===== src/rtl/ahb_pkg.sv =====
`timescale 1ns/1ps
`default_nettype none
// ============================================================================
// Module      : ahb_pkg
// Description : Shared AHB-Lite encodings (HTRANS, HSIZE, HRESP) and the
//               slave data-phase state type.
// Revision    : 1.0 - initial release
// ============================================================================
package ahb_pkg;

   localparam logic [1:0] HTRANS_IDLE   = 2'b00;
   localparam logic [1:0] HTRANS_BUSY   = 2'b01;
   localparam logic [1:0] HTRANS_NONSEQ = 2'b10;
   localparam logic [1:0] HTRANS_SEQ    = 2'b11;

   localparam logic [2:0] HSIZE_BYTE = 3'b000;
   localparam logic [2:0] HSIZE_HALF = 3'b001;
   localparam logic [2:0] HSIZE_WORD = 3'b010;

   localparam logic [1:0] HRESP_OKAY  = 2'b00;
   localparam logic [1:0] HRESP_ERROR = 2'b01;

   // IDLE: no data phase, DATA: legal data phase, ERR1/ERR2: two-cycle ERROR
   typedef enum logic [1:0] {
      ST_IDLE = 2'd0,
      ST_DATA = 2'd1,
      ST_ERR1 = 2'd2,
      ST_ERR2 = 2'd3
   } ahb_state_e;

endpackage
`default_nettype wire


===== src/rtl/ahb_lane_mask.sv =====
`timescale 1ns/1ps
`default_nettype none
// ============================================================================
// Module      : ahb_lane_mask
// Description : Converts an AHB transfer size and byte offset into a
//               little-endian 4-bit byte-lane enable. Sizes above a word
//               produce an empty mask.
// Revision    : 1.0 - initial release
// ============================================================================
module ahb_lane_mask
   import ahb_pkg::*;
(
   input  logic [2:0] hsize,
   input  logic [1:0] offset,
   output logic [3:0] byte_en
);

   // Byte: single lane at the offset; half: low or high pair; word: all lanes
   always_comb begin
      byte_en = 4'b0000;
      case (hsize)
         HSIZE_BYTE: byte_en = 4'b0001 << offset;
         HSIZE_HALF: byte_en = offset[1] ? 4'b1100 : 4'b0011;
         HSIZE_WORD: byte_en = 4'b1111;
         default:    byte_en = 4'b0000;
      endcase
   end

endmodule
`default_nettype wire


===== src/rtl/ahb_regbank.sv =====
`timescale 1ns/1ps
`default_nettype none
// ============================================================================
// Module      : ahb_regbank
// Description : AHB-Lite slave register bank with NUM_REGS 32-bit registers,
//               read-only status slots, byte-lane writes, two-cycle ERROR
//               response and per-register write strobes.
// Revision    : 1.0 - initial release
// ============================================================================
module ahb_regbank
   import ahb_pkg::*;
#(
   parameter int                  NUM_REGS = 8,
   parameter logic [NUM_REGS-1:0] RO_MASK  = '0,
   parameter logic [31:0]         RST_VAL  = 32'h0000_0000
) (
   input  logic                     hclk,
   input  logic                     hresetn,
   input  logic                     hsel,
   input  logic [31:0]              haddr,
   input  logic [1:0]               htrans,
   input  logic                     hwrite,
   input  logic [2:0]               hsize,
   input  logic [2:0]               hburst,
   input  logic [31:0]              hwdata,
   input  logic                     hready_in,
   output logic                     hready,
   output logic [31:0]              hrdata,
   output logic [1:0]               hresp,
   output logic [NUM_REGS*32-1:0]   reg_out,
   input  logic [NUM_REGS*32-1:0]   sts_in,
   output logic [NUM_REGS-1:0]      wr_pulse
);

   localparam int AW = $clog2(NUM_REGS);

   ahb_state_e          state_q, state_d;
   logic [AW-1:0]       idx_q, idx_d;
   logic [1:0]          off_q, off_d;
   logic [2:0]          size_q, size_d;
   logic                write_q, write_d;
   logic [NUM_REGS-1:0] wr_pulse_q, wr_pulse_d;

   logic          accept;
   logic          illegal;
   logic          commit;
   logic [AW-1:0] idx_a;
   logic [3:0]    byte_en;
   logic [31:0]   rd_word;
   logic          unused_bits;

   // Bursts are handled beat-by-beat and only the 4 KB window is decoded
   assign unused_bits = ^{hburst, haddr[31:12]};

   assign accept = hsel & hready_in & htrans[1];
   assign idx_a  = haddr[AW+1:2];
   assign commit = (state_q == ST_DATA) && write_q;

   // Classify the address phase: bad size, misalignment, hole in window, RO write
   always_comb begin
      illegal = 1'b0;
      if (hsize > HSIZE_WORD)                             illegal = 1'b1;
      if ((hsize == HSIZE_HALF) && haddr[0])              illegal = 1'b1;
      if ((hsize == HSIZE_WORD) && (haddr[1:0] != 2'b00)) illegal = 1'b1;
      if (haddr[11:AW+2] != '0)                           illegal = 1'b1;
      if (hwrite && RO_MASK[idx_a])                       illegal = 1'b1;
   end

   // Next-state and address-phase capture; ERR1 never accepts (hready_in is low)
   always_comb begin
      state_d    = ST_IDLE;
      idx_d      = idx_q;
      off_d      = off_q;
      size_d     = size_q;
      write_d    = write_q;
      wr_pulse_d = '0;
      if (state_q == ST_ERR1) begin
         state_d = ST_ERR2;
      end else if (accept) begin
         state_d = illegal ? ST_ERR1 : ST_DATA;
         idx_d   = idx_a;
         off_d   = haddr[1:0];
         size_d  = hsize;
         write_d = hwrite;
      end
      for (int i = 0; i < NUM_REGS; i++) begin
         wr_pulse_d[i] = commit && (idx_q == i[AW-1:0]);
      end
   end

   // Control state register
   always_ff @(posedge hclk or negedge hresetn) begin
      if (!hresetn) begin
         state_q    <= ST_IDLE;
         idx_q      <= '0;
         off_q      <= 2'b00;
         size_q     <= 3'b000;
         write_q    <= 1'b0;
         wr_pulse_q <= '0;
      end else begin
         state_q    <= state_d;
         idx_q      <= idx_d;
         off_q      <= off_d;
         size_q     <= size_d;
         write_q    <= write_d;
         wr_pulse_q <= wr_pulse_d;
      end
   end

   ahb_lane_mask u_lane_mask (
      .hsize   (size_q),
      .offset  (off_q),
      .byte_en (byte_en)
   );

   generate
      for (genvar gi = 0; gi < NUM_REGS; gi++) begin : g_reg
         if (RO_MASK[gi]) begin : g_ro
            assign reg_out[gi*32 +: 32] = 32'h0000_0000;
         end else begin : g_rw
            logic [31:0] reg_q, reg_d;

            // Merge the selected byte lanes of hwdata at the end of the data phase
            always_comb begin
               reg_d = reg_q;
               if (commit && (idx_q == gi[AW-1:0])) begin
                  for (int b = 0; b < 4; b++) begin
                     if (byte_en[b]) reg_d[8*b +: 8] = hwdata[8*b +: 8];
                  end
               end
            end

            // Register storage
            always_ff @(posedge hclk or negedge hresetn) begin
               if (!hresetn) reg_q <= RST_VAL;
               else          reg_q <= reg_d;
            end

            assign reg_out[gi*32 +: 32] = reg_q;
         end
      end
   endgenerate

   assign rd_word  = RO_MASK[idx_q] ? sts_in[{idx_q, 5'b00000} +: 32]
                                    : reg_out[{idx_q, 5'b00000} +: 32];
   assign hrdata   = ((state_q == ST_DATA) && !write_q) ? rd_word : 32'h0000_0000;
   assign hready   = (state_q != ST_ERR1);
   assign hresp    = ((state_q == ST_ERR1) || (state_q == ST_ERR2)) ? HRESP_ERROR : HRESP_OKAY;
   assign wr_pulse = wr_pulse_q;

endmodule
`default_nettype wire

===== config.mk =====
export PLATFORM = ihp-sg13g2
export DESIGN_NAME = ahb_regbank
export DESIGN_NICKNAME = d
export VERILOG_FILES = /design/src/rtl/ahb_pkg.sv /design/src/rtl/ahb_lane_mask.sv /design/src/rtl/ahb_regbank.sv
export SDC_FILE = /design/constraint.sdc
export NUM_CORES = 1
export LEC_CHECK = 0
export ABC_AREA = 1
export BUFFER_PORTS_ARGS = -buffer_cell sg13g2_buf_4
export CAP_MARGIN = 20
export CELL_PAD_IN_SITES_DETAIL_PLACEMENT = 0
export CELL_PAD_IN_SITES_GLOBAL_PLACEMENT = 2
export CORE_ASPECT_RATIO = 0.8
export CORE_MARGIN = 35
export CORE_UTILIZATION = 32
export DETAILED_ROUTE_END_ITERATION = 7
export GPL_TIMING_DRIVEN = 0
export PLACE_DENSITY = 0.9
export SYNTH_ARGS = -nofsm -noshare
export SYNTH_HDL_FRONTEND = slang
export SYNTH_HIERARCHICAL = 1
export SYNTH_SLANG_ARGS = --single-unit

===== constraint.sdc =====
create_clock -name hclk -period 2.2 [get_ports hclk]
set_input_delay 0.44 -clock hclk [delete_from_list [all_inputs] [get_ports hclk]]
set_output_delay 0.44 -clock hclk [all_outputs]
set_load 0.02 [all_outputs]

* After elaboration in Yosys (flattened, before gate mapping)
Memories as Yosys holds them, arrays and structs flattened.
Cells that the tools add are included.
** Word-level totals
- Bits in registers :: 275
- ROM bits :: 16
- Output and inout bits :: 299
- Memories :: 2
** Memory list
- (no name shown) :: words 8, width 1, rd ports 1, clocked after Yosys merged registers in 0, write ports 0, RTL line ahb_regbank.sv:144 : assign rd_word = RO_MASK[idx_q] ? sts_in[{idx_q, 5'b00000} +: 32]
- (no name shown) :: words 8, width 1, rd ports 1, clocked after Yosys merged registers in 0, write ports 0, RTL line ahb_regbank.sv:66 : if (hwrite && RO_MASK[idx_a]) illegal = 1'b1;
** Operators by class
- Magnitude comparators :: 3
- Eq/ne operators :: 15
- Shifts and indexed selects :: 3
- Muxes and demuxes :: 15
- Bitwise operators :: 3
- Reductions and logical operators :: 52
** Operators with widths (count)
- $shiftx A256 B9 Y32 :: 2
- $reduce_and A2 Y1 :: 33
- $mux W32 :: 2
- $logic_and A1 B1 Y1 :: 13
- $eq A3 B2 Y1 const B :: 4
- $eq A3 B3 Y1 const B :: 4
- $pmux W4 S3 :: 1
- $eq A3 B1 Y1 const B :: 3
- $lt A3 B4 Y1 const B :: 2
- $mux W1 :: 8
- $reduce_bool A7 Y1 :: 1
- $logic_not A3 Y1 :: 2
- $mux W2 :: 3
- $eq A2 B2 Y1 const B :: 2
- $mux W4 :: 1
- $shl A1 B2 Y4 const A :: 1
- $gt A3 B2 Y1 const B :: 1
- $and A1 B1 Y1 :: 2
- $eq A2 B1 Y1 const B :: 1
- $ne A2 B2 Y1 const B :: 1
- $reduce_bool A2 Y1 :: 1
- $logic_not A1 Y1 :: 1
- $logic_or A1 B1 Y1 :: 1
- $not A1 Y1 :: 1

* Longest topological paths before layout
- Depth in word-level cells :: 9
- Depth in mapped cells :: 11
- Mapped depth without buffers :: 8

* Cells and area by module
Netlist, hierarchy kept.
** Modules (own cells, without submodules)
- ahb_regbank :: times used 1, cells each 1821, area each 26261.3 sq um, seq. area each 13471.9 sq um
- ahb_lane_mask :: times used 1, cells each 18, area each 159.7 sq um, seq. area each 0.0 sq um

* Worst setup path after synthesis
Ideal clock, no wire load.
- Path type :: register to output
- Start point :: register idx_q[1]
- End point :: output hrdata[0]
- Arrival time :: 903 ps
- Data required time :: 1760 ps
- Setup slack :: 857 ps
- Cell stages (with the launch flop) :: 11
- Cell sequence :: dfrbpq_1 -> buf_8 -> inv_4 -> nand2_2 -> buf_4 -> buf_2 -> nor2b_1 -> nor2_1 -> nand2_1 -> nand2_1 -> nor2b_1
** On the way
- Cells in the longest elaborated chain, start to end :: 4
- Elaborated cells on any way between the ends :: 6
** Ends and longest elaborated chain
- start, declared :: RTL line ahb_regbank.sv:38 : logic [AW-1:0] idx_q, idx_d;
- start signal, assigned :: RTL line ahb_regbank.sv:102 : idx_q <= idx_d;
- parallel branches: the longest is 2 deep, another holds $shiftx A256 B9 Y32
- $mux W32 * :: RTL line ahb_regbank.sv:144
- $mux W32 * :: RTL line ahb_regbank.sv:146 : assign hrdata = ((state_q == ST_DATA) && !write_q) ? rd_word : 32'h0000_0000;
- end, declared :: RTL line ahb_regbank.sv:28 : output logic [31:0] hrdata,
Mark *: on every way between the ends. The select of a mux whose other input is x is not followed.

* Worst setup path in the final report
- Start point :: register idx_q[1]
- End point :: output hrdata[14]
Same word-level chain as after synthesis.

==> impl_metrics.csv <==
group,metric,value,unit
cts,postCtsHoldBufs,0,
routing,drt-total-wl,113300,um
placed_design,dpl.hpwl,92730,um
setup_path,crit_chain,"buf_8 > buf_1 > buf_1 > nand3_1 > nor2b_2 > nand2_1 > nand2_1 > nor2b_1 > buf_4",
cts,cts_tree,"done",
cts,cts_made_buffers,44,
global_route,antenna_found_initial,0,
power_and_ir_drop,p_total,25.14,mW
setup_path,r2r_slack,0.12,ns
logic_synthesis,synth_warnings,4,
placed_design,gp_congestion,0.5119,
setup_path,worst-setup-path-type,"flop to output pin",
setup_path,cpMaxStageDelayCell,"buf_1",
routing,metal3_wirelength,47500,um
timing,tightest_slew,0.3853,ns
logic_synthesis,yosysMostFrequentCell,"nand2_1",
timing,drv_fanout,0,
setup_path,crit_path_start_kind,"flop",
setup_path,critPathMaxFanout,8,
logic_synthesis,ys.flop_type,"dfrbpq_1",
floorplanning,dieArea,0.1279,mm^2
cts,clk_pin_slew,0.02,ns
logic_synthesis,synthSimpleGateAreaFrac,0.3986,
timing,period_share,0.9539,
logic_synthesis,syn_avg_cell_area,14.37,um^2
power_and_ir_drop,power_leakage,3134,nW
cts,cts_buffer_depth,3,
logic_synthesis,synth_common_cells,"670 x nand2_1, 312 x nand3_1, 275 x dfrbpq_1",
floorplanning,io-pin-count,632,
final_layout,diodes,0,
setup_path,crit_arrival,1.66,ns
logic_synthesis,synth_top_area_frac,0.5099,
setup_path,cp_slowest_stage_delay,0.33,ns
routing,drc,0,
power_and_ir_drop,vdd_drop_max,15.73,mV
logic_synthesis,syn-num-nets,2172,
timing,rsz0062_at_grt,"yes",
final_layout,synthToLayoutAreaGrowth,32.94,%
cts,htreeDepth,3,
logic_synthesis,synth_compound_area_frac,0.02395,
final_layout,layout-drive-gt1-share,0.2355,
timing,setup_viol,0,
logic_synthesis,synth_seq_cells,275,
timing,fin_crit,2.098,ns
routing,drtIter0Drc,1062,
cts,cts_num_sinks,275,
final_layout,fin_nets,2698,
timing,fmax,476.5,MHz
routing,wl_metal4,5795,um
floorplanning,initial_core_util,0.3249,
logic_synthesis,yosys.area.top_type,"dfrbpq_1",
routing,final_antenna_net_count,0,
routing,wl_metal2,59840,um
routing,avgViaCountPerCell,6.389,
logic_synthesis,synth_seq_area_share,0.5099,
logic_synthesis,postSynthCellCount,1839,
placed_design,io_buffers,318,
timing,slew_violations,0,
cts,insertion_delay,0.28,ns
routing,wl_per_cell,47.84,um
setup_path,critPathRequiredTime,1.76,ns
floorplanning,tap_cells,0,
logic_synthesis,synth_area,0.02642,mm^2
floorplanning,core,0.08133,mm^2
run,max-cap-violations,0,
setup_path,endpoint_kind,"output pin",
run_status,status,"completed",
floorplanning,row_count,67,
timing,timing_hold_violations_final,0,
floorplanning,die_h,327.0,um
logic_synthesis,ys_types,24,
global_route,grt_pass1_vias,14780,
worst_hold_path,hold_path_class,"flop to flop",
timing,whs,0.2993,ns
final_layout,multi_input_area,0.01122,mm^2
global_route,grtUsageTotal,0.1121,
final_layout,ff_latch_area,0.01347,mm^2
global_route,overflow,0,
global_route,grt_max_degree,9,
cts,root_buffer,"buf_16",
power_and_ir_drop,power.density,715.6,mW/mm^2
logic_synthesis,synth_xor_area_frac,0,
logic_synthesis,synth_comb_area_leader,"simple AND/OR/NAND/NOR gates",
timing,fin_worst_skew,0.005004,ns
floorplanning,fp.dieW,391.3,um
logic_synthesis,yosys-top-cells-area,"dfrbpq_1 51%, nand2_1 18%, nand3_1 11%",
timing,max-slew-margin-rel,0.8463,
routing,drtPass1Iterations,4,
logic_synthesis,muxShareOfSynthArea,0,
routing,vias,15140,
global_route,grt_pass1_wl,150900,um
final_layout,fillers,5029,
[critical path: cells and delay by family, from the launching register on]
kind / cells / cell delay [ns]
buf+inv: 4 / 0.72
simple gates: 5 / 0.47
flops: 1 / 0.20
[path summary, 6_finish.rpt]
kind                                   startpoint                       to  cells after the start
max in group asynchronous                 hresetn  g_reg[5].g_rw.reg_q[25]                      5
hold / removal             g_reg[6].g_rw.reg_q[4]   g_reg[6].g_rw.reg_q[4]                      2
setup / recovery                         idx_q[1]               hrdata[14]                      9
setup reg to reg                       state_q[1]  g_reg[1].g_rw.reg_q[30]                     11
min in group asynchronous                 hresetn  g_reg[7].g_rw.reg_q[18]                      3
hold reg to reg            g_reg[6].g_rw.reg_q[4]   g_reg[6].g_rw.reg_q[4]                      2
[cell usage in the layout (no fill, tap or decap), types with 5 or more instances in the layout]
master	Yosys	layout
a21oi_1	21	21
dfrbpq_1	275	274
nand2_1	670	665
nand2_2	31	36
inv_1	51	50
buf_16	0	51
buf_2	33	48
nor3_2	6	7
nor2b_2	0	9
nor2_2	5	5
nand3_1	312	312
buf_4	31	365
nor3_1	20	19
buf_8	6	30
buf_1	76	182
nor2b_1	184	175
o21ai_1	38	38
a22oi_1	9	9
nor2_1	59	59
[per-layer routing]
layer / global-route usage / share of wire
Metal5: 0.0003694 / 0.0016
Metal4: 0.007730 / 0.051
Metal3: 0.1706 / 0.42
Metal2: 0.2810 / 0.53
[cells by family (layout without fill, tap and decap cells)]
kind of cell	count (synthesis)	after routing
compound gates	68	68
buf+inv	202	732
simple gates	1293	1293
other cells	1	1
flops	275	275
[sequential cells by signal (all words and copies together) (netlist names)]
register / count
idx_q: 3
g.g_rw.reg_q: 256
write_q: 1
size_q: 3
wr_pulse: 8
off_q: 2
state_q: 2
[report_power, final]
group	switching (mW)	total (mW)	internal, mW
clock	1.70	5.00	3.30
combinational	6.40	10.7	4.30
sequential	0.905	9.43	8.53
total	9.00	25.1	16.1
[layout make-up]
type                            instances  share of cell area
Multi-Input combinational cell       1361              0.3195
Clock buffer                           50             0.06457
Timing Repair Buffer                  480              0.1778
Tie cell                                1           0.0002066
Sequential cell                       275              0.3836
Inverter                               56            0.009815
Buffer                                146             0.04453
[repair_timing]
| item | in CTS | in global routing |
|---|---|---|
| pin swaps | 3 | 4 |
| setup endpoints to repair | 74 | 43 |
| setup buffers | 2 | 3 |
| resized for setup | 99 | 39 |
| hold endpoints to repair | 0 | 0 |
[metrics by stage]
stage               utilization  cells  setup slack, ns  cell area, um^2  setup TNS, ns
floorplan                     -   1839           0.8565            26420              0
global placement         0.3816   2157          -0.4692            31040         -82.55
detailed placement       0.3956   2314          -0.4531            32180         -12.77
CTS                      0.4286   2366         0.001649            34860              0
global route             0.4319   2369         -0.02544            35120       -0.02544
finish                   0.4319   2369           0.1015            35120              0
Note: power is estimated with default switching activity, not from simulation.
